### config.mk
export PLATFORM = asap7
export DESIGN_NAME = uart_tx_sched
export DESIGN_NICKNAME = d
export VERILOG_FILES = /design/src/rtl/uart_tx_sched.sv
export SDC_FILE = /design/constraint.sdc
export NUM_CORES = 1
export LEC_CHECK = 0
export BUFFER_PORTS_ARGS = -buffer_cell BUFx2_ASAP7_75t_R
export CAP_MARGIN = 20
export CORE_MARGIN = 1
export CORE_UTILIZATION = 40
export CORNER = TC
export CTS_BUF_LIST = BUFx8_ASAP7_75t_R
export CTS_CLUSTER_DIAMETER = 10
export DETAILED_ROUTE_END_ITERATION = 8
export HOLD_SLACK_MARGIN = 12.0
export PLACE_DENSITY_LB_ADDON = 0.08
export SLEW_MARGIN = 20
export SYNTH_ARGS = -nofsm -noshare
export SYNTH_HDL_FRONTEND = slang
export SYNTH_SLANG_ARGS = --single-unit
export TNS_END_PERCENT = 1
### constraint.sdc
# times in ps, capacitances in fF
create_clock -name clk -period 310 [get_ports clk]
set_input_delay 62 -clock clk [delete_from_list [all_inputs] [get_ports clk]]
set_output_delay 62 -clock clk [all_outputs]
set_load 1 [all_outputs]
### src/rtl/uart_tx_sched.sv
// uart_tx_sched: programs a UART over APB, then round-robins requester bytes into its TX data register.
// Latency: best case 5 cycles accept-to-accept (ARB 1, FSTAT poll 2, TX write 2) with pready held high.
// Backpressure: FSTAT is re-polled until TX-full clears; requesters wait in ARB and a packet keeps the lock until its last byte.
module uart_tx_sched #(
  parameter int          N_REQ      = 4,
  parameter logic [15:0] ADDR_CSR   = 16'h0000,
  parameter logic [15:0] ADDR_DIV   = 16'h0004,
  parameter logic [15:0] ADDR_FSTAT = 16'h0008,
  parameter logic [15:0] ADDR_TX    = 16'h000c,
  parameter logic [31:0] CSR_INIT   = 32'h0000_0001,
  parameter logic [31:0] DIV_INIT   = 32'h0000_0270,
  parameter int          TXFULL_BIT = 8
) (
  input  logic               clk,
  input  logic               rst,
  input  logic [N_REQ-1:0]   req_valid,
  input  logic [8*N_REQ-1:0] req_data,
  input  logic [N_REQ-1:0]   req_last,
  output logic [N_REQ-1:0]   req_ready,
  output logic               apbm_psel,
  output logic               apbm_penable,
  output logic               apbm_pwrite,
  output logic [15:0]        apbm_paddr,
  output logic [31:0]        apbm_pwdata,
  input  logic [31:0]        apbm_prdata,
  input  logic               apbm_pready,
  input  logic               apbm_pslverr,
  output logic               cfg_done,
  output logic               busy,
  output logic               err
);
  localparam int IW = (N_REQ > 1) ? $clog2(N_REQ) : 1;

  typedef enum logic [2:0] {CFG_DIV, CFG_CSR, ARB, POLL, WRITE} state_t;

  state_t        state_q, state_d;
  logic          psel_q, psel_d, penable_q, penable_d, pwrite_q, pwrite_d;
  logic [15:0]   paddr_q, paddr_d;
  logic [31:0]   pwdata_q, pwdata_d;
  logic          cfg_done_q, cfg_done_d, err_q, err_d;
  logic [IW-1:0] ptr_q, ptr_d, lock_idx_q, lock_idx_d;
  logic          lock_q, lock_d;
  logic [7:0]    hold_dat_q, hold_dat_d;
  logic          hold_last_q, hold_last_d;

  logic          gnt_vld, gnt_last;
  logic [IW-1:0] gnt_idx, cand;
  logic [7:0]    gnt_dat;
  logic          xfer_done;
  logic          start_vld, start_write;
  logic [15:0]   start_addr;
  logic [31:0]   start_data;

  // Only the TX-full flag of FSTAT is meaningful; the remaining read bits are ignored.
  logic unused_prdata;
  assign unused_prdata = ^apbm_prdata;

  assign xfer_done = psel_q & penable_q & apbm_pready;

  // Grant selection: a locked requester is the only candidate, otherwise rotate from the last grant.
  always_comb begin
    gnt_vld  = 1'b0;
    gnt_idx  = '0;
    cand     = '0;
    gnt_dat  = '0;
    gnt_last = 1'b0;
    req_ready = '0;
    if (state_q == ARB) begin
      if (lock_q) begin
        gnt_vld = req_valid[lock_idx_q];
        gnt_idx = lock_idx_q;
      end else begin
        for (int i = 1; i <= N_REQ; i++) begin
          cand = IW'((int'(ptr_q) + i) % N_REQ);
          if (!gnt_vld && req_valid[cand]) begin
            gnt_vld = 1'b1;
            gnt_idx = cand;
          end
        end
      end
    end
    for (int i = 0; i < N_REQ; i++) begin
      if (gnt_idx == IW'(i)) begin
        gnt_dat  = req_data[8*i +: 8];
        gnt_last = req_last[i];
      end
      req_ready[i] = gnt_vld && (gnt_idx == IW'(i));
    end
  end

  // Sequencer: init writes, grant/poll/write loop, and APB SETUP/ACCESS phasing.
  always_comb begin
    state_d     = state_q;
    psel_d      = psel_q;
    penable_d   = penable_q;
    pwrite_d    = pwrite_q;
    paddr_d     = paddr_q;
    pwdata_d    = pwdata_q;
    cfg_done_d  = cfg_done_q;
    err_d       = err_q | (xfer_done & apbm_pslverr);
    ptr_d       = ptr_q;
    lock_d      = lock_q;
    lock_idx_d  = lock_idx_q;
    hold_dat_d  = hold_dat_q;
    hold_last_d = hold_last_q;
    start_vld   = 1'b0;
    start_write = 1'b0;
    start_addr  = paddr_q;
    start_data  = '0;
    case (state_q)
      CFG_DIV: begin
        if (!psel_q) begin
          start_vld   = 1'b1;
          start_write = 1'b1;
          start_addr  = ADDR_DIV;
          start_data  = DIV_INIT;
        end else if (xfer_done) begin
          state_d     = CFG_CSR;
          start_vld   = 1'b1;
          start_write = 1'b1;
          start_addr  = ADDR_CSR;
          start_data  = CSR_INIT;
        end
      end
      CFG_CSR: begin
        if (xfer_done) begin
          state_d    = ARB;
          cfg_done_d = 1'b1;
        end
      end
      ARB: begin
        if (gnt_vld) begin
          hold_dat_d  = gnt_dat;
          hold_last_d = gnt_last;
          ptr_d       = gnt_idx;
          state_d     = POLL;
          start_vld   = 1'b1;
          start_addr  = ADDR_FSTAT;
        end
      end
      POLL: begin
        if (xfer_done) begin
          start_vld = 1'b1;
          if (apbm_prdata[TXFULL_BIT]) begin
            start_addr = ADDR_FSTAT;
          end else begin
            state_d     = WRITE;
            start_write = 1'b1;
            start_addr  = ADDR_TX;
            start_data  = {24'h0, hold_dat_q};
          end
        end
      end
      WRITE: begin
        if (xfer_done) begin
          state_d    = ARB;
          lock_d     = ~hold_last_q;
          lock_idx_d = ptr_q;
        end
      end
      default: state_d = CFG_DIV;
    endcase
    // A new transfer always opens with SETUP, even straight after a completion.
    if (start_vld) begin
      psel_d    = 1'b1;
      penable_d = 1'b0;
      pwrite_d  = start_write;
      paddr_d   = start_addr;
      pwdata_d  = start_data;
    end else if (psel_q && !penable_q) begin
      penable_d = 1'b1;
    end else if (xfer_done) begin
      psel_d    = 1'b0;
      penable_d = 1'b0;
    end
  end

  // State and registered outputs; reset abandons any transfer in flight.
  always_ff @(posedge clk) begin
    if (rst) begin
      state_q     <= CFG_DIV;
      psel_q      <= 1'b0;
      penable_q   <= 1'b0;
      pwrite_q    <= 1'b0;
      paddr_q     <= '0;
      pwdata_q    <= '0;
      cfg_done_q  <= 1'b0;
      err_q       <= 1'b0;
      ptr_q       <= IW'(N_REQ - 1);
      lock_q      <= 1'b0;
      lock_idx_q  <= '0;
      hold_dat_q  <= '0;
      hold_last_q <= 1'b0;
    end else begin
      state_q     <= state_d;
      psel_q      <= psel_d;
      penable_q   <= penable_d;
      pwrite_q    <= pwrite_d;
      paddr_q     <= paddr_d;
      pwdata_q    <= pwdata_d;
      cfg_done_q  <= cfg_done_d;
      err_q       <= err_d;
      ptr_q       <= ptr_d;
      lock_q      <= lock_d;
      lock_idx_q  <= lock_idx_d;
      hold_dat_q  <= hold_dat_d;
      hold_last_q <= hold_last_d;
    end
  end

  assign apbm_psel    = psel_q;
  assign apbm_penable = penable_q;
  assign apbm_pwrite  = pwrite_q;
  assign apbm_paddr   = paddr_q;
  assign apbm_pwdata  = pwdata_q;
  assign cfg_done     = cfg_done_q;
  assign err          = err_q;
  assign busy         = !((state_q == ARB) && !gnt_vld);

endmodule

### asap7_excerpts/config.mk
# Excerpt of asap7/config.mk
# A value set with ?= is a default, which the design's own settings replace.
export DONT_USE_CELLS          = *x1p*_ASAP7* *xp*_ASAP7*
export DONT_USE_CELLS          += SDF* ICG*
export IO_PLACER_H             ?= M4
export IO_PLACER_V             ?= M5
export MIN_ROUTING_LAYER       ?= M2
export MIN_CLK_ROUTING_LAYER   ?= M4
export MAX_ROUTING_LAYER       ?= M7
### asap7_excerpts/tech.lef
# Excerpt of asap7/lef/asap7_tech_1x_201209.lef
LAYER M1
  TYPE ROUTING ;
  DIRECTION VERTICAL ;
  PITCH 0.036 ;
  WIDTH 0.018 ;
END M1
LAYER M2
  TYPE ROUTING ;
  DIRECTION HORIZONTAL ;
  WIDTH 0.018 ;
  PITCH 0.045 0.036 ;
END M2
LAYER M3
  TYPE ROUTING ;
  DIRECTION VERTICAL ;
  PITCH 0.036 ;
  WIDTH 0.018 ;
END M3
LAYER M4
  TYPE ROUTING ;
  DIRECTION HORIZONTAL ;
  PITCH 0.048 ;
  WIDTH 0.024 ;
END M4
LAYER M5
  TYPE ROUTING ;
  DIRECTION VERTICAL ;
  PITCH 0.048 ;
  WIDTH 0.024 ;
END M5
LAYER M6
  TYPE ROUTING ;
  DIRECTION HORIZONTAL ;
  PITCH 0.064 ;
  WIDTH 0.032 ;
END M6
LAYER M7
  TYPE ROUTING ;
  DIRECTION VERTICAL ;
  PITCH 0.064 ;
  WIDTH 0.032 ;
  TYPE ROUTING ;
  DIRECTION VERTICAL ;
END M7
# Excerpt of asap7/lef/asap7sc7p5t_28_R_1x_220121a.lef
SITE asap7sc7p5t
  CLASS CORE ;
  SIZE 0.054 BY 0.270 ;
END asap7sc7p5t
### asap7_excerpts/setRC.tcl
# Excerpt of asap7/setRC.tcl
# kohm/um and fF/um, for estimates until the routed wires are extracted.
set_layer_rc -layer M2 -resistance 4.62311E-02 -capacitance 1.84542E-01
set_layer_rc -layer M3 -resistance 3.63251E-02 -capacitance 1.53955E-01
set_layer_rc -layer M4 -resistance 2.03083E-02 -capacitance 1.89434E-01
set_layer_rc -layer M5 -resistance 1.93005E-02 -capacitance 1.71593E-01
set_layer_rc -layer M6 -resistance 1.18619E-02 -capacitance 1.76146E-01
set_layer_rc -layer M7 -resistance 1.25311E-02 -capacitance 1.47030E-01
set_wire_rc -signal -resistance 3.23151E-02 -capacitance 1.73323E-01
set_wire_rc -clock -resistance 5.13971E-02 -capacitance 1.44549E-01
### asap7_excerpts/cells.lib
/* An excerpt, not the whole library; the values are those that the flow read. It holds, for a
   selection of cell families, the type with the most instances after synthesis (run 1). It also
   covers part of the worst setup path after synthesis (run 1). Some of that path's arcs have their
   delay table, with only the index points near the path's slews and loads. Further tables are
   examples, with their first few index points only. Units and nominal conditions, the same in each
   file, are given once. Everything else is left out. */
/* asap7/lib/NLDM/asap7sc7p5t_INVBUF_RVT_TT_nldm_220122.lib.gz */
library (asap7sc7p5t_INVBUF_RVT_TT_nldm_211120) {
  delay_model : table_lookup;
  capacitive_load_unit (1,ff);
  leakage_power_unit : "1pW";
  time_unit : "1ps";
  voltage_unit : "1V";
  input_threshold_pct_fall : 50;
  input_threshold_pct_rise : 50;
  nom_temperature : 25;
  nom_voltage : 0.7;
  output_threshold_pct_fall : 50;
  output_threshold_pct_rise : 50;
  slew_lower_threshold_pct_fall : 10;
  slew_lower_threshold_pct_rise : 10;
  slew_upper_threshold_pct_fall : 90;
  slew_upper_threshold_pct_rise : 90;
  operating_conditions (PVT_0P7V_25C) {
    process : 1;
    temperature : 25;
    voltage : 0.7;
  }
  lu_table_template (delay_template_7x7_x1) {
    variable_1 : input_net_transition;
    variable_2 : total_output_net_capacitance;
  }
  cell (BUFx2_ASAP7_75t_R) {
    area : 0.0729;
    leakage_power () {
      value : 136.426;
    }
    pin (Y) {
      direction : output;
      function : "A";
    }
    pin (A) {
      direction : input;
      capacitance : 0.534279;
    }
  }
  cell (BUFx3_ASAP7_75t_R) {
    area : 0.08748;
    pin (Y) {
      direction : output;
      function : "A";
      timing () {
        related_pin : "A";
        timing_sense : positive_unate;
        timing_type : combinational;
        cell_rise (delay_template_7x7_x1) {
          index_1 ("20, 40, 80");
          index_2 ("5.76, 11.52");
          values ( \
            "26.961, 34.7612", \
            "32.3295, 40.228", \
            "39.5581, 47.4627" \
          );
        }
      }
    }
    pin (A) {
      direction : input;
      capacitance : 0.62959;
    }
  }
  cell (INVx1_ASAP7_75t_R) {
    area : 0.04374;
    leakage_power () {
      value : 51.1588;
    }
    pin (Y) {
      direction : output;
      function : "!A";
    }
    pin (A) {
      direction : input;
      capacitance : 0.619928;
    }
  }
}
/* asap7/lib/NLDM/asap7sc7p5t_OA_RVT_TT_nldm_211120.lib.gz */
library (asap7sc7p5t_OA_RVT_TT_nldm_211120) {
  cell (OA211x2_ASAP7_75t_R) {
    area : 0.11664;
    leakage_power () {
      value : 158.446;
    }
    pin (Y) {
      direction : output;
      function : "(A1 * B * C) + (A2 * B * C)";
    }
    pin (A1) {
      direction : input;
      capacitance : 0.488092;
    }
    pin (A2) {
      direction : input;
      capacitance : 0.516908;
    }
    pin (B) {
      direction : input;
      capacitance : 0.393812;
    }
    pin (C) {
      direction : input;
      capacitance : 0.404454;
    }
  }
}
/* asap7/lib/NLDM/asap7sc7p5t_SEQ_RVT_TT_nldm_220123.lib */
library (asap7sc7p5t_SEQ_RVT_TT_nldm_220123) {
  lu_table_template (delay_template_7x7) {
    variable_1 : input_net_transition;
    variable_2 : total_output_net_capacitance;
  }
  power_lut_template (passive_power_template_7x1) {
    variable_1 : input_transition_time;
  }
  cell (DFFHQNx1_ASAP7_75t_R) {
    area : 0.2916;
    leakage_power () {
      value : 229.737;
    }
    pin (QN) {
      direction : output;
      function : "IQN";
      timing () {
        related_pin : "CLK";
        timing_sense : non_unate;
        timing_type : rising_edge;
        cell_rise (delay_template_7x7) {
          index_1 ("5, 10");
          index_2 ("1.44, 2.88, 5.76");
          values ( \
            "51.7585, 59.6949, 73.0025", \
            "53.4897, 61.4278, 74.7336" \
          );
        }
      }
    }
    pin (CLK) {
      direction : input;
      capacitance : 0.474736;
      internal_power () {
        when : "(!D * !QN)";
        fall_power (passive_power_template_7x1) {
          index_1 ("5, 10");
          values ( \
            "0.573837, 0.570405" \
          );
        }
      }
    }
    pin (D) {
      direction : input;
      capacitance : 0.558822;
    }
    ff (IQN,IQNN) {
      clocked_on : "CLK";
      next_state : "!D";
    }
  }
}
/* asap7/lib/NLDM/asap7sc7p5t_SIMPLE_RVT_TT_nldm_211120.lib.gz */
library (asap7sc7p5t_SIMPLE_RVT_TT_nldm_211120) {
  lu_table_template (delay_template_7x7_x1) {
    variable_1 : input_net_transition;
    variable_2 : total_output_net_capacitance;
  }
  cell (NAND2x1_ASAP7_75t_R) {
    area : 0.08748;
    pin (Y) {
      direction : output;
      function : "(!A) + (!B)";
      timing () {
        related_pin : "B";
        timing_sense : negative_unate;
        timing_type : combinational;
        cell_rise (delay_template_7x7_x1) {
          index_1 ("10, 20");
          index_2 ("1.44, 2.88");
          values ( \
            "13.1686, 19.0423", \
            "16.7799, 22.6515" \
          );
        }
      }
    }
    pin (A) {
      direction : input;
      capacitance : 0.990183;
    }
    pin (B) {
      direction : input;
      capacitance : 0.990331;
    }
  }
  cell (NOR3x1_ASAP7_75t_R) {
    area : 0.16038;
    pin (Y) {
      direction : output;
      function : "(!A * !B * !C)";
      timing () {
        related_pin : "A";
        timing_sense : negative_unate;
        timing_type : combinational;
        cell_fall (delay_template_7x7_x1) {
          index_1 ("20, 40");
          index_2 ("0.72, 1.44, 2.88, 5.76");
          values ( \
            "13.0715, 16.1143, 21.1043, 30.5789", \
            "17.0193, 21.0426, 27.5127, 37.5618" \
          );
        }
      }
    }
    pin (A) {
      direction : input;
      capacitance : 1.31584;
    }
    pin (B) {
      direction : input;
      capacitance : 1.27821;
    }
    pin (C) {
      direction : input;
      capacitance : 1.2352;
    }
  }
  cell (OR4x1_ASAP7_75t_R) {
    area : 0.10206;
    pin (Y) {
      direction : output;
      function : "(A) + (B) + (C) + (D)";
      timing () {
        related_pin : "A";
        timing_sense : positive_unate;
        timing_type : combinational;
        cell_fall (delay_template_7x7_x1) {
          index_1 ("40, 80");
          index_2 ("0.72, 1.44, 2.88");
          values ( \
            "40.6072, 44.657, 51.1899", \
            "49.3428, 53.5045, 60.4767" \
          );
        }
      }
    }
    pin (A) {
      direction : input;
      capacitance : 0.596175;
    }
    pin (B) {
      direction : input;
      capacitance : 0.551855;
    }
    pin (C) {
      direction : input;
      capacitance : 0.547777;
    }
    pin (D) {
      direction : input;
      capacitance : 0.567232;
    }
  }
}
* Word-level counts from Yosys, hierarchy flattened *
Cells that the tools add are included.

word-level totals
  register bits = 70
  input bits = 76
  output and inout port bits = 58
  logic and storage cells = 135

operators by class
  $add $sub $neg = 4
  order comparisons = 5
  equality and inequality tests = 15
  mux-type cells = 65
  bitwise gates (word level) = 5
  reductions and logical operators = 28

operator list
  kind                                                                  number
  16-bit 2-to-1 mux                                                     4
  8-bit 2-to-1 mux                                                      6
  16-bit case mux with 3 select lines                                   1
  1-bit 2-to-1 mux                                                      31
  3-bit 2-to-1 mux                                                      7
  10-bit case mux with 2 select lines                                   1
  2-bit by 3-bit < comparator with 1-bit output, second input constant  5
  2-bit 2-to-1 mux                                                      6
  2-bit inequality test, second input constant                          6
  3-bit case mux with 4 select lines                                    1
  1-bit binary-select mux with 2-bit select                             5
  10-bit 2-to-1 mux                                                     1
  1-bit logical AND                                                     9
  2-bit AND reduction                                                   4
  3-bit by 2-bit == test with 1-bit output, second input constant       2
  1-bit zero test                                                       6
  6-bit AND reduction                                                   1
  5-bit AND reduction                                                   1
  2-bit by 1-bit adder with 2-bit output, second input constant         2
  2-bit adder, second input constant                                    2
  2-bit == test, second input constant                                  2
  2-bit nonzero test                                                    2
  2-bit OR reduction                                                    2
  1-bit bitwise AND                                                     3
  12 further kinds                                                      12

* Logic depth before layout (Yosys ltp) *
Gate-level depths: netlist (run 1).

  word-level depth = 26
  depth in mapped cells = 8
  gate-level depth less buffers = 6

* Worst setup path before layout (run 1) *
No wires, ideal clock.

  kind = register to output
  start point = reg lock_q
  end point = out req_ready[3]
  arrival time = 266.2 ps
  required time = 248.0 ps
  slack = -18.2 ps
  cell stages (with the launch flop) = 8
  path buffers = 1
  cell sequence = DFFHQNx1 > INVx1 > OR4x1 > AND2x2 > NAND2x1 > BUFx3 > NOR3x1 > AND2x2

between the ends
  word-level cells in the longest chain between the ends = 4
  elaborated cells on any way between the ends = 6
  classes of those cells = eq/ne (1); mux (4); reduce/logical (1)

RTL lines
  what                    RTL line  text
  start, declared         42        logic lock_q, lock_d;
  start signal, assigned  204       lock_q <= lock_d;
  2-bit 2-to-1 mux        69        if (lock_q) begin
  2-bit 2-to-1 mux        68        if (state_q == ARB) begin
  2-bit == test           87        req_ready[i] = gnt_vld && (gnt_idx == IW'(i));
  1-bit logical AND (*)   87
  end, declared           19        output logic [N_REQ-1:0] req_ready,

Every way passes the cells marked *; elsewhere a longest branch is shown, timed or not.

* Final worst setup path (run 1) *
  start point = reg ptr_q[1]
  end point = out req_ready[0]

between the ends
  word-level cells in the longest chain between the ends = 23
  elaborated cells on any way between the ends = 38
  classes of those cells = add/sub (4); mux (26); reduce/logical (8)

RTL lines
  what                                       RTL line  text
  start, declared                            41        logic [IW-1:0] ptr_q, ptr_d, lock_idx_q, lock_idx_d;
  start signal, assigned                     189       ptr_q <= IW'(N_REQ - 1);
  start signal, assigned                     203       ptr_q <= ptr_d;
  2-bit by 1-bit adder with 2-bit output     74        cand = IW'((int'(ptr_q) + i) % N_REQ);
  1-bit binary-select mux with 2-bit select  75        if (!gnt_vld && req_valid[cand]) begin
  1-bit 2-to-1 mux (implied by the code)     75
  1-bit 2-to-1 mux                           75
  1-bit 2-to-1 mux                           69
  1-bit 2-to-1 mux                           68
  1-bit zero test                            75
  1-bit logical AND                          75
  [... 7 more ...]                           -
  1-bit 2-to-1 mux                           68
  1-bit zero test                            75
  1-bit logical AND                          75
  2-bit 2-to-1 mux                           75
  2-bit 2-to-1 mux                           69
  2-bit 2-to-1 mux                           68
  2-bit zero test                            87
  1-bit logical AND (*)                      87

Every way passes the cells marked *; elsewhere a longest branch is shown, timed or not. The select of a mux whose other input is x is not followed.

* The excerpt's cells in the synthesized netlist (run 1) *
cells by type
  cell                           number  total area (sq um)
  BUFx2                          47      3.426
  DFFHQNx1                       33      9.623
  INVx1                          31      1.356
  OA211x2                        27      3.149
  NAND2x1                        15      1.312
  BUFx3                          6       0.525
  OR4x1                          5       0.510
  NOR3x1                         1       0.160
  types not in the excerpt (25)  146     15.207
  all cells                      311     35.269

* Worst setup path after synthesis (run 1), arc by arc *
No wires, ideal clock.

start of the path
  kind = register to output
  clock arrival at the launching flip-flop = 0.0 ps

arcs
  cell      arc      transitions  input transition (ps)  fanout  load (fF)  arc delay (ps)
  DFFHQNx1  CLK->QN  rise->rise   0.0                    6       4.18       64.0
  INVx1     A->Y     rise->fall   47.8                   7       5.56       36.6
  OR4x1     A->Y     fall->fall   45.5                   2       1.10       43.9
  AND2x2    B->Y     fall->fall   17.2                   3       2.09       24.7
  NAND2x1   B->Y     fall->rise   13.0                   4       2.20       17.3
  BUFx3     A->Y     rise->rise   30.0                   10      9.99       35.4
  NOR3x1    A->Y     rise->fall   33.4                   3       1.57       20.0
  AND2x2    B->Y     fall->fall   22.7                   1       1.00       24.3

at the end point
  arrival time = 266.2 ps
  required time = 248.0 ps
  slack = -18.2 ps

==> run_results.csv, run 1 <==
group,metric,value,unit
clocking,cts_setup_buffers,0,
sta,worst_slew_pin_slew,75.6,ps
logic_synthesis,synthAdderAreaFrac,0,%
worst_setup_path,path_buf_inv,1,
routing,m2_length,302,um
worst_setup_path,cp.arrival,299,ps
clocking,clockBufferDepth,2,
place,pre_cts_ws,-21.6,ps
cells_and_area,fin_area,44.3,um^2
sta,worst_clock_skew,2.58,ps
clocking,cts-buffers-inserted,5,
cells_and_area,final_util,51.6,%
routing,dr.first_iter.drc_count,52,
hold_path,whs_path_depth,1,
logic_synthesis,yosys.area.top_type,"DFFHQNx1",
outcome,violations,"setup timing",
logic_synthesis,synth_cell_types,33,
worst_setup_path,reg2reg_to,"hold_dat_q[2]$_SDFFE_PP0P_",
logic_synthesis,yosysSeqAreaShare,27.3,%
routing,wl_per_cell,1.70,um
logic_synthesis,synthTopCellsByCount,"BUFx2, DFFHQNx1, INVx1",
sta,post-route-period-util,117,%
pwr,leakagePower,42.9,nW
logic_synthesis,synth_compound_area_share,30.1,%
worst_setup_path,cp_cell_sequence,"AND2x4 -> OA211x2 -> OR4x1 -> OA21x2 -> OA211x2 -> BUFx3",
place,portBuffers,65,
worst_setup_path,r2r.worst_path.cells,8,
routing,postRouteAntennaNets,0,
logic_synthesis,ys_warn_count,1,
sta,period_minus_slack,361,ps
die,core_area,85.8,um^2
logic_synthesis,synthSimpleGateAreaFrac,25.5,%
sta,slew_headroom,76.4,%
logic_synthesis,synth_most_common_cell,"BUFx2",
routing,vias,2936,
logic_synthesis,synth_comb_area_leader,"compound AO/OA/AOI/OAI gates",
cells_and_area,instances_no_fill,470,
cells_and_area,area_delta_synth_final,25.5,%
worst_setup_path,slowest_delay,68,ps
place,dpl.hpwl,656,um
hold_path,holdPathEnd,"cfg_done$_SDFFE_PP0P_",
grt,globalRouteTotalUtil,7.61,%
die,io_pins,134,
grt,grt_pass1_wl,1260,um
logic_synthesis,synthCells,311,
cells_and_area,num-nets-final,477,
worst_setup_path,worst_setup_path_start_kind,"flip-flop",
routing,wl,800,um
worst_setup_path,worst_path_max_delay_cell,"DFFHQNx1",
worst_setup_path,worstSetupEndpointType,"primary output",
sta,setup_ws,-51.3,ps
routing,drc,0,
place,place_inst,462,
die,start_util,41.1,%
hold_path,hp-start,"cfg_done$_SDFFE_PP0P_",
logic_synthesis,synth_area_leaders,"DFFHQNx1, BUFx2, OA211x2, AND2x2, AOI21x1",
clocking,hold_buffers,0,
sta,rsz0062_at_grt,"true",
sta,hold_viol,0,
worst_setup_path,rrSetupSlack,4,ps
sta,fmax,2.77,GHz
sta,setup_viol,5,
logic_synthesis,syn_area,35.3,um^2
pwr,power.total,0.000296,W
logic_synthesis,synthArstFlopShare,0,%
logic_synthesis,syn_avg_cell_area,0.113,um^2
clocking,cts_tree,"done",
sta,drv_slew,0,
die,fp-row-count,34,
logic_synthesis,ys_seq_elements,33,
routing,drt_pass1_iterations,2,
logic_synthesis,synth_top_area_share,27.3,%
logic_synthesis,synth-xor-area-share,0.455,%
cells_and_area,n_antenna_cell,0,
grt,grt_pass1_vias,2847,
cells_and_area,drive_gt1_share,47.0,%
routing,wl_m3,357,um
hold_path,min_path_type,"flip-flop to flip-flop",
logic_synthesis,ys.flop_type,"DFFHQNx1",
pwr,vdd_drop_max,2430,uV
pwr,power_density,6690,nW/um^2
place,globalplace.congestion,0.522,
clocking,clock-sinks,33,
flow_run,maxCapViolations,0,
clocking,cts-root-buf,"BUFx8",
die,die_h,11.4,um
routing,via_per_inst,6.25,
die,fp.dieW,11.4,um
worst_setup_path,r2r-start,"ptr_q[1]$_SDFFE_PP1P_",
cells_and_area,fillCellCount,506,
routing,wl_m4,85,um
worst_setup_path,crit_top_cell,"OA211x2",
worst_setup_path,critical_path_required,248,ps
die,die_area,130,um^2
worst_setup_path,path_depth,6,
worst_setup_path,critical_path_class,"flip-flop to primary output",
place,place_area,43.0,um^2
clocking,clk_pin_slew,15,ps
outcome,status,"finished, violations left",
clocking,clk-insertion-delay-late,47,ps
clocking,htreeDepth,2,
worst_setup_path,crit_family,"compound AO/OA/AOI/OAI gates",
grt,gr-total-overflow,0,
worst_setup_path,cp_max_fo,4,
grt,grt_max_degree,19,
## worst register-to-register path, delay by kind of cell (launching register included)
family          cells  stage delay, ps
simple gates        3              97
compound gates      3              85
flops               1              68
buf+inv             2              50
## flip-flops by register name (all words and copies together) (netlist names), 2 cells and up
signal,flops
ptr_q,2
apbm_paddr,2
apbm_pwdata,9
lock_idx_q,2
state_q,3
hold_dat_q,8
## routing by layer
| layer | part of all wire (%) | global-route usage [%] | vias to the layer above |
|---|---|---|---|
| M5 | 6.8 | 3.08 | 0 |
| M6 | 0 | 0 | 0 |
| M1 | - | - | 1198 |
| M2 | 38 | 16.4 | 1505 |
| M4 | 11 | 3.64 | 56 |
| M3 | 45 | 14.3 | 177 |
| M7 | 0 | 0 | - |
## cell families (layout without fill, tap and decap cells)
| group | Yosys count | count (layout) |
|---|---|---|
| and+or+nand+nor | 97 | 97 |
| other | 1 | 37 |
| DFF | 33 | 33 |
| xor gates and xnor gates | 1 | 1 |
| buffers and inverters | 88 | 143 |
| AOI/OAI and AO/OA | 91 | 91 |
## worst max path at each step
stage                          startpoint      endpoint  slack (ps)
global placement             req_valid[2]  req_ready[3]         -21
global route        ptr_q[1]$_SDFFE_PP1P_  req_ready[0]         -59
floorplan                    req_valid[2]  req_ready[0]          -1
CTS                 ptr_q[1]$_SDFFE_PP1P_  req_ready[0]         -52
finish              ptr_q[1]$_SDFFE_PP1P_  req_ready[0]         -51
detailed placement           req_valid[2]  req_ready[3]         -22
## where the power goes
group / switching (W) / total, W / internal [W] / leakage (nW)
Clock: 0.0000446 / 0.000102 / 0.0000570 / 1.32
Sequential: 0.00000226 / 0.000134 / 0.000131 / 7.33
Combinational: 0.0000295 / 0.0000609 / 0.0000313 / 34.2
## area by class of cell
type	count	area (um^2)	share of cell area [%]
clock buffers	5	0.875	1.98
clock inverters	3	0.160	0.362
inverters	32	1.44	3.26
multi-input cells	189	20.1	45.5
flip-flops and latches	33	9.64	21.8
well taps	68	1.98	4.48
tie cells	37	1.62	3.66
repair buffers	103	8.40	19.0
## metrics by stage
stage | hold WS, ps | TNS (ps)
finish | 53.6 | -204
global route | 52.5 | -270
CTS | 52.9 | -211
detailed placement | 53.9 | -161
global placement | 53.6 | -140
floorplan | 51.9 | -1.31
## cell usage in the layout, fill, tap and decap left out, drive strengths merged
cell type	Yosys	routed
OA22	1	1
AO32	1	1
OAI22	4	4
AO22	9	9
TIELO	1	37
AND4	4	4
NOR3	1	1
OAI21	3	3
XNOR2	1	1
AO21	16	16
OR4	5	5
AOI22	1	1
AOI221	2	2
BUF	56	108
AO211	1	1
AOI21	12	12
AOI211	1	1
OR2	4	4
OR3	13	13
AND2	22	22
OR5	9	9
OA21	13	13
DFFHQN	33	33
INV	32	35
NOR2	11	11
AND3	13	13
NAND2	15	15
OA211	27	27
## timing repair
action / CTS / global route
pin swaps: 6 / 2
endpoints found under the setup margin: 14 / 14
resized for setup: 8 / 1
No activity file was read; power rests on OpenSTA's default activity.
==> run 2: changes to the inputs <==
Settings changed: CELL_PAD_IN_SITES_DETAIL_PLACEMENT from default to 0, CELL_PAD_IN_SITES_GLOBAL_PLACEMENT from default to 1, CORE_UTILIZATION 40 to 32.
==> run 2 against run 1 <==
Worst setup slack better by 1.1 ps. Critical endpoint unchanged. Die area up 20%. Sequential cell count unchanged. Critical path depth up 1. The flow still finishes with violations (setup timing). Largest power group unchanged.
==> run_results.csv, run 2 (synthesized netlist as in run 1, its figures left out) <==
group,metric,value,unit
pwr,leakagePower,43.1,nW
clocking,clk-insertion-delay-late,47,ps
worst_setup_path,critical_path_required,248,ps
flow_run,maxCapViolations,0,
worst_setup_path,cp_max_fo,3,
worst_setup_path,rrSetupSlack,8,ps
pwr,vdd_drop_max,3020,uV
sta,setup_viol,5,
sta,slew_headroom,71.3,%
hold_path,min_path_type,"primary input to flip-flop",
routing,wl_per_cell,1.72,um
grt,grt_pass1_vias,2810,
grt,gr-total-overflow,0,
routing,m2_length,339,um
cells_and_area,final_util,41.7,%
worst_setup_path,worst_setup_path_start_kind,"flip-flop",
die,start_util,33.0,%
sta,worst_slew_pin_slew,91.7,ps
routing,drc,0,
sta,post-route-period-util,116,%
cells_and_area,final_common_cell,"BUFx2",
place,portBuffers,65,
routing,dr.first_iter.drc_count,59,
die,die_area,156,um^2
clocking,cts-root-buf,"BUFx8",
die,core_area,107,um^2
hold_path,whs_path_depth,3,
routing,wl_m4,72,um
die,fp.dieW,12.5,um
worst_setup_path,r2r.worst_path.cells,8,
worst_setup_path,reg2reg_to,"hold_dat_q[7]$_SDFFE_PP0P_",
clocking,hold_buffers,0,
grt,globalRouteTotalUtil,6.50,%
routing,wl,824,um
worst_setup_path,worstSetupEndpointType,"primary output",
outcome,status,"finished, violations left",
place,pre_cts_ws,-22.1,ps
pwr,power.total,0.000296,W
clocking,clock-sinks,33,
grt,grt_max_degree,23,
hold_path,holdPathEnd,"err$_SDFF_PP0_",
place,dpl.hpwl,686,um
clocking,clockBufferDepth,2,
sta,fmax,2.78,GHz
cells_and_area,num-nets-final,478,
sta,rsz0062_at_grt,"true",
cells_and_area,drive_gt1_share,46.9,%
outcome,violations,"setup timing",
pwr,power_density,6640,nW/um^2
worst_setup_path,r2r-start,"ptr_q[1]$_SDFFE_PP1P_",
worst_setup_path,critical_path_class,"flip-flop to primary output",
routing,vias,2858,
routing,postRouteAntennaNets,0,
clocking,cts_tree,"done",
worst_setup_path,cp.arrival,298,ps
sta,hold_viol,0,
place,globalplace.congestion,0.526,
cells_and_area,mostFrequentLayoutCells,"BUFx2, TIELOx1, BUFx3",
sta,period_minus_slack,360,ps
grt,grt_pass1_wl,1300,um
clocking,clk_pin_slew,15,ps
routing,drt_pass1_iterations,3,
clocking,htreeDepth,2,
hold_path,hp-start,"apbm_pslverr",
clocking,cts-buffers-inserted,5,
die,io_pins,134,
cells_and_area,area_delta_synth_final,26.5,%
routing,wl_m3,358,um
die,die_h,12.5,um
sta,setup_ws,-50.2,ps
routing,via_per_inst,5.97,
cells_and_area,n_antenna_cell,0,
sta,drv_slew,0,
cells_and_area,largest_reg_flops,9,
die,fp-row-count,38,
sta,worst_clock_skew,1.89,ps
==> run 2: how the worst max path moves through the flow <==
| stage | from | slack (ps) | cells after the start | endpoint |
|---|---|---|---|---|
| global placement | req_valid[2] | -23 | 8 | req_ready[3] |
| detailed placement | req_valid[2] | -22 | 8 | req_ready[3] |
| CTS | ptr_q[1]$_SDFFE_PP1P_ | -55 | 7 | req_ready[0] |
| global route | ptr_q[1]$_SDFFE_PP1P_ | -60 | 7 | req_ready[0] |
| finish | ptr_q[1]$_SDFFE_PP1P_ | -50 | 7 | req_ready[0] |
| floorplan | req_valid[2] | -1 | 7 | req_ready[0] |
==> run 2: layer usage <==
metal  part of all wire (%)  global-route usage [%]  vias up
M6                        0                       0        0
M3                       43                    12.1      135
M7                        0                       0        -
M2                       41                    14.5     1465
M5                      6.4                    2.41        0
M1                        -                       -     1200
M4                      8.7                    2.91       58
==> run 2: where the power goes <==
group | internal, W | switching, W | total [W]
registers | 0.000131 | 0.00000230 | 0.000134
logic | 0.0000317 | 0.0000296 | 0.0000613
clock network | 0.0000570 | 0.0000444 | 0.000101
==> run 2: area by class of cell <==
class	instances	area, um^2
inverters	32	1.43
clock inverters	3	0.160
tie cells	37	1.62
flip-flops and latches	33	9.62
fillers	590	62.3
clock buffers	5	0.875
well taps	76	2.22
multi-input cells	189	20.1
repair buffers	104	8.56
==> run 2: timing repair <==
action	CTS	global route
gates resized for setup	4	3
setup endpoints to repair	5	14
setup buffers	0	1
cloned	0	0
pin swaps	6	1
==> run 2: stage by stage <==
step | hold WS [ps] | cells | TNS [ps] | cell area, um^2
2_1_floorplan | 51.9 | 347 | -1.31 | 37.2
3_3_place_gp | 53.7 | 470 | -178 | 43.3
3_5_place_dp | 54.4 | 470 | -194 | 43.3
4_1_cts | 52.6 | 478 | -213 | 44.5
5_1_grt | 52.3 | 479 | -272 | 44.6
6_report | 53.1 | 479 | -206 | 44.6
==> run 2: critical path: stages, from the launching register on <==
cell      delay [ps]
DFFHQNx1          56
BUFx3             26
AND2x4            20
OA211x2           31
OR4x1             37
OA21x2            26
OA211x2           35
BUFx3             20
==> run 3: changes to the inputs <==
Settings changed: CORE_UTILIZATION 32 to 36, RECOVER_POWER from default to 100.
Clock period 310 ps to 360 ps, I/O delays scaled along.
==> run 3 against run 2 <==
The flow still finishes with violations (setup timing). Combinational power down 20%. Sequential power down 13%. First-iteration DRC count down 58%. Clock power down 13%. Core utilization up 2.9 points. Routed wire length down 2.4%. Sequential cell count unchanged. Global-route usage up 0.58 points. Critical path depth down 1. Worst setup slack better by 44 ps. Total power down 15%. Cell count down 3.8%. Critical endpoint unchanged. Largest cell class unchanged.
==> run_results.csv, run 3 (synthesized netlist as in run 1, its figures left out) <==
group,metric,value,unit
outcome,status,"finished, violations left",
outcome,violations,"setup timing",
place,dpl.hpwl,648,um
clocking,clock-sinks,33,
routing,drc,0,
die,start_util,36.9,%
pwr,power_density,5920,nW/um^2
routing,dr.first_iter.drc_count,25,
worst_setup_path,worst_setup_path_start_kind,"flip-flop",
pwr,leakagePower,39.3,nW
worst_setup_path,cp.arrival,294,ps
cells_and_area,num-nets-final,464,
worst_setup_path,critical_path_required,288,ps
cells_and_area,drive_gt1_share,44.2,%
sta,slew_headroom,70.7,%
cells_and_area,final_util,44.6,%
sta,rsz0062_at_grt,"true",
grt,gr-total-overflow,0,
worst_setup_path,cp_max_fo,4,
routing,vias,2843,
routing,wl,804,um
sta,setup_ws,-6.03,ps
sta,fmax,2.73,GHz
worst_setup_path,slowest_delay,67,ps
clocking,hold_buffers,0,
cells_and_area,mostFrequentLayoutCells,"BUFx2, TIELOx1, INVx1, DFFHQNx1, OA211x2",
clocking,clk-insertion-delay-late,47,ps
worst_setup_path,worst_path_max_delay_cell,"DFFHQNx1",
cells_and_area,fillCellCount,585,
cells_and_area,instances_no_fill,461,
clocking,cts-buffers-inserted,5,
clocking,htreeDepth,2,
grt,grt_max_degree,22,
sta,period_minus_slack,366,ps
cells_and_area,n_antenna_cell,0,
die,fp-row-count,36,
clocking,clockBufferDepth,2,
cells_and_area,final_common_cell,"BUFx2",
sta,setup_viol,4,
die,core_area,95.5,um^2
die,die_h,11.9,um
grt,grt_pass1_vias,2857,
routing,via_per_inst,6.17,
place,portBuffers,65,
sta,hold_viol,0,
pwr,vdd_drop_max,2350,uV
routing,drt_pass1_iterations,4,
routing,wl_per_cell,1.74,um
routing,postRouteAntennaNets,0,
die,die_area,142,um^2
place,pre_cts_ws,5.94,ps
worst_setup_path,critical_path_class,"flip-flop to primary output",
clocking,cts-root-buf,"BUFx8",
sta,drv_slew,0,
place,place_inst,450,
grt,globalRouteTotalUtil,7.08,%
grt,grt_pass1_wl,1290,um
worst_setup_path,worstSetupEndpointType,"primary output",
worst_setup_path,crit_top_cell,"OA211x2",
cells_and_area,largest_reg_flops,9,
hold_path,min_path_type,"flip-flop to flip-flop",
flow_run,maxCapViolations,0,
clocking,cts_tree,"done",
cells_and_area,area_delta_synth_final,20.8,%
sta,post-route-period-util,102,%
sta,worst_slew_pin_slew,93.8,ps
die,io_pins,134,
place,globalplace.congestion,0.512,
sta,worst_clock_skew,2.46,ps
die,fp.dieW,11.9,um
clocking,clk_pin_slew,15,ps
worst_setup_path,cp_cell_sequence,"AND2x4 -> OA211x2 -> OR4x1 -> OA21x2 -> OA211x2 -> BUFx3",
[run 3: changes by cell type in the layout (fill, tap and decap cells not counted), moves of 2 or more]
cell and change:
BUFx2 +3, BUFx3 -11, BUFx6f -5, DFFHQNx1 -2, DFFHQNx2 +2, NAND2x1 +2, NAND2x2 -2
[run 3: worst paths after layout]
kind,end,startpoint,depth (start not counted),slack [ps]
worst max register to register,hold_dat_q[1]$_SDFFE_PP0P_,lock_idx_q[0]$_SDFFE_PP0P_,7,33
worst max-delay path,req_ready[0],ptr_q[1]$_SDFFE_PP1P_,6,-6
worst min register to register,cfg_done$_SDFFE_PP0P_,cfg_done$_SDFFE_PP0P_,1,54
worst min-delay path,cfg_done$_SDFFE_PP0P_,cfg_done$_SDFFE_PP0P_,1,54
[run 3: repair_timing]
item | 4_1_cts | 5_1_grt
setup endpoints to repair | 4 | 4
gates resized for setup | 4 | 4
hold endpoints to repair | 0 | 0
setup buffers | 3 | 0
pin swaps | 4 | 2
[run 3: stage by stage]
| stage | cell area [um^2] | TNS (ps) | hold slack [ps] | total power (W) |
|---|---|---|---|---|
| 6_report | 42.6 | -9.72 | 53.9 | 0.000252 |
| 3_3_place_gp | 41.3 | 0 | 53.5 | 0.000168 |
| 4_1_cts | 42.6 | -23.4 | 54.7 | 0.000254 |
| 5_1_grt | 42.6 | -53.8 | 55.7 | 0.000261 |
| 2_1_floorplan | 36.8 | 0 | 51.9 | 0.000159 |
| 3_5_place_dp | 41.3 | 0 | 54.5 | 0.000168 |
[run 3: per-layer routing]
| layer | up-vias | GRT usage (%) | part of all wire (%) | wire length, um |
|---|---|---|---|---|
| M7 | - | 0 | 0 | 0 |
| M6 | 0 | 0 | 0 | 0 |
| M5 | 0 | 2.88 | 7.5 | 60 |
| M4 | 59 | 2.81 | 9.5 | 76 |
| M3 | 175 | 13.5 | 44 | 357 |
| M2 | 1436 | 15.5 | 39 | 310 |
| M1 | 1173 | - | - | - |
[run 3: worst max-delay path, delay by kind of cell (launching register included)]
family	cells	cell delay [ps]
buffers and inverters	1	19
AOI/OAI and AO/OA	3	92
DFF	1	67
and+or+nand+nor	2	67
[run 3: cell type report]
type | instances | area, um^2 | area share, %
inverter | 32 | 1.43 | 3.35
tap | 72 | 2.10 | 4.93
clock inverter | 3 | 0.160 | 0.376
timing repair buffer | 90 | 6.97 | 16.4
tie | 37 | 1.62 | 3.80
clock buffer | 5 | 0.875 | 2.05
sequential | 33 | 9.65 | 22.6
multi-input combinational | 189 | 19.8 | 46.5
[run 3: power by group]
part / switching, W / internal [W] / leakage, nW
registers: 0.00000241 / 0.000113 / 7.39
clock network: 0.0000386 / 0.0000491 / 1.32
logic: 0.0000242 / 0.0000250 / 30.6
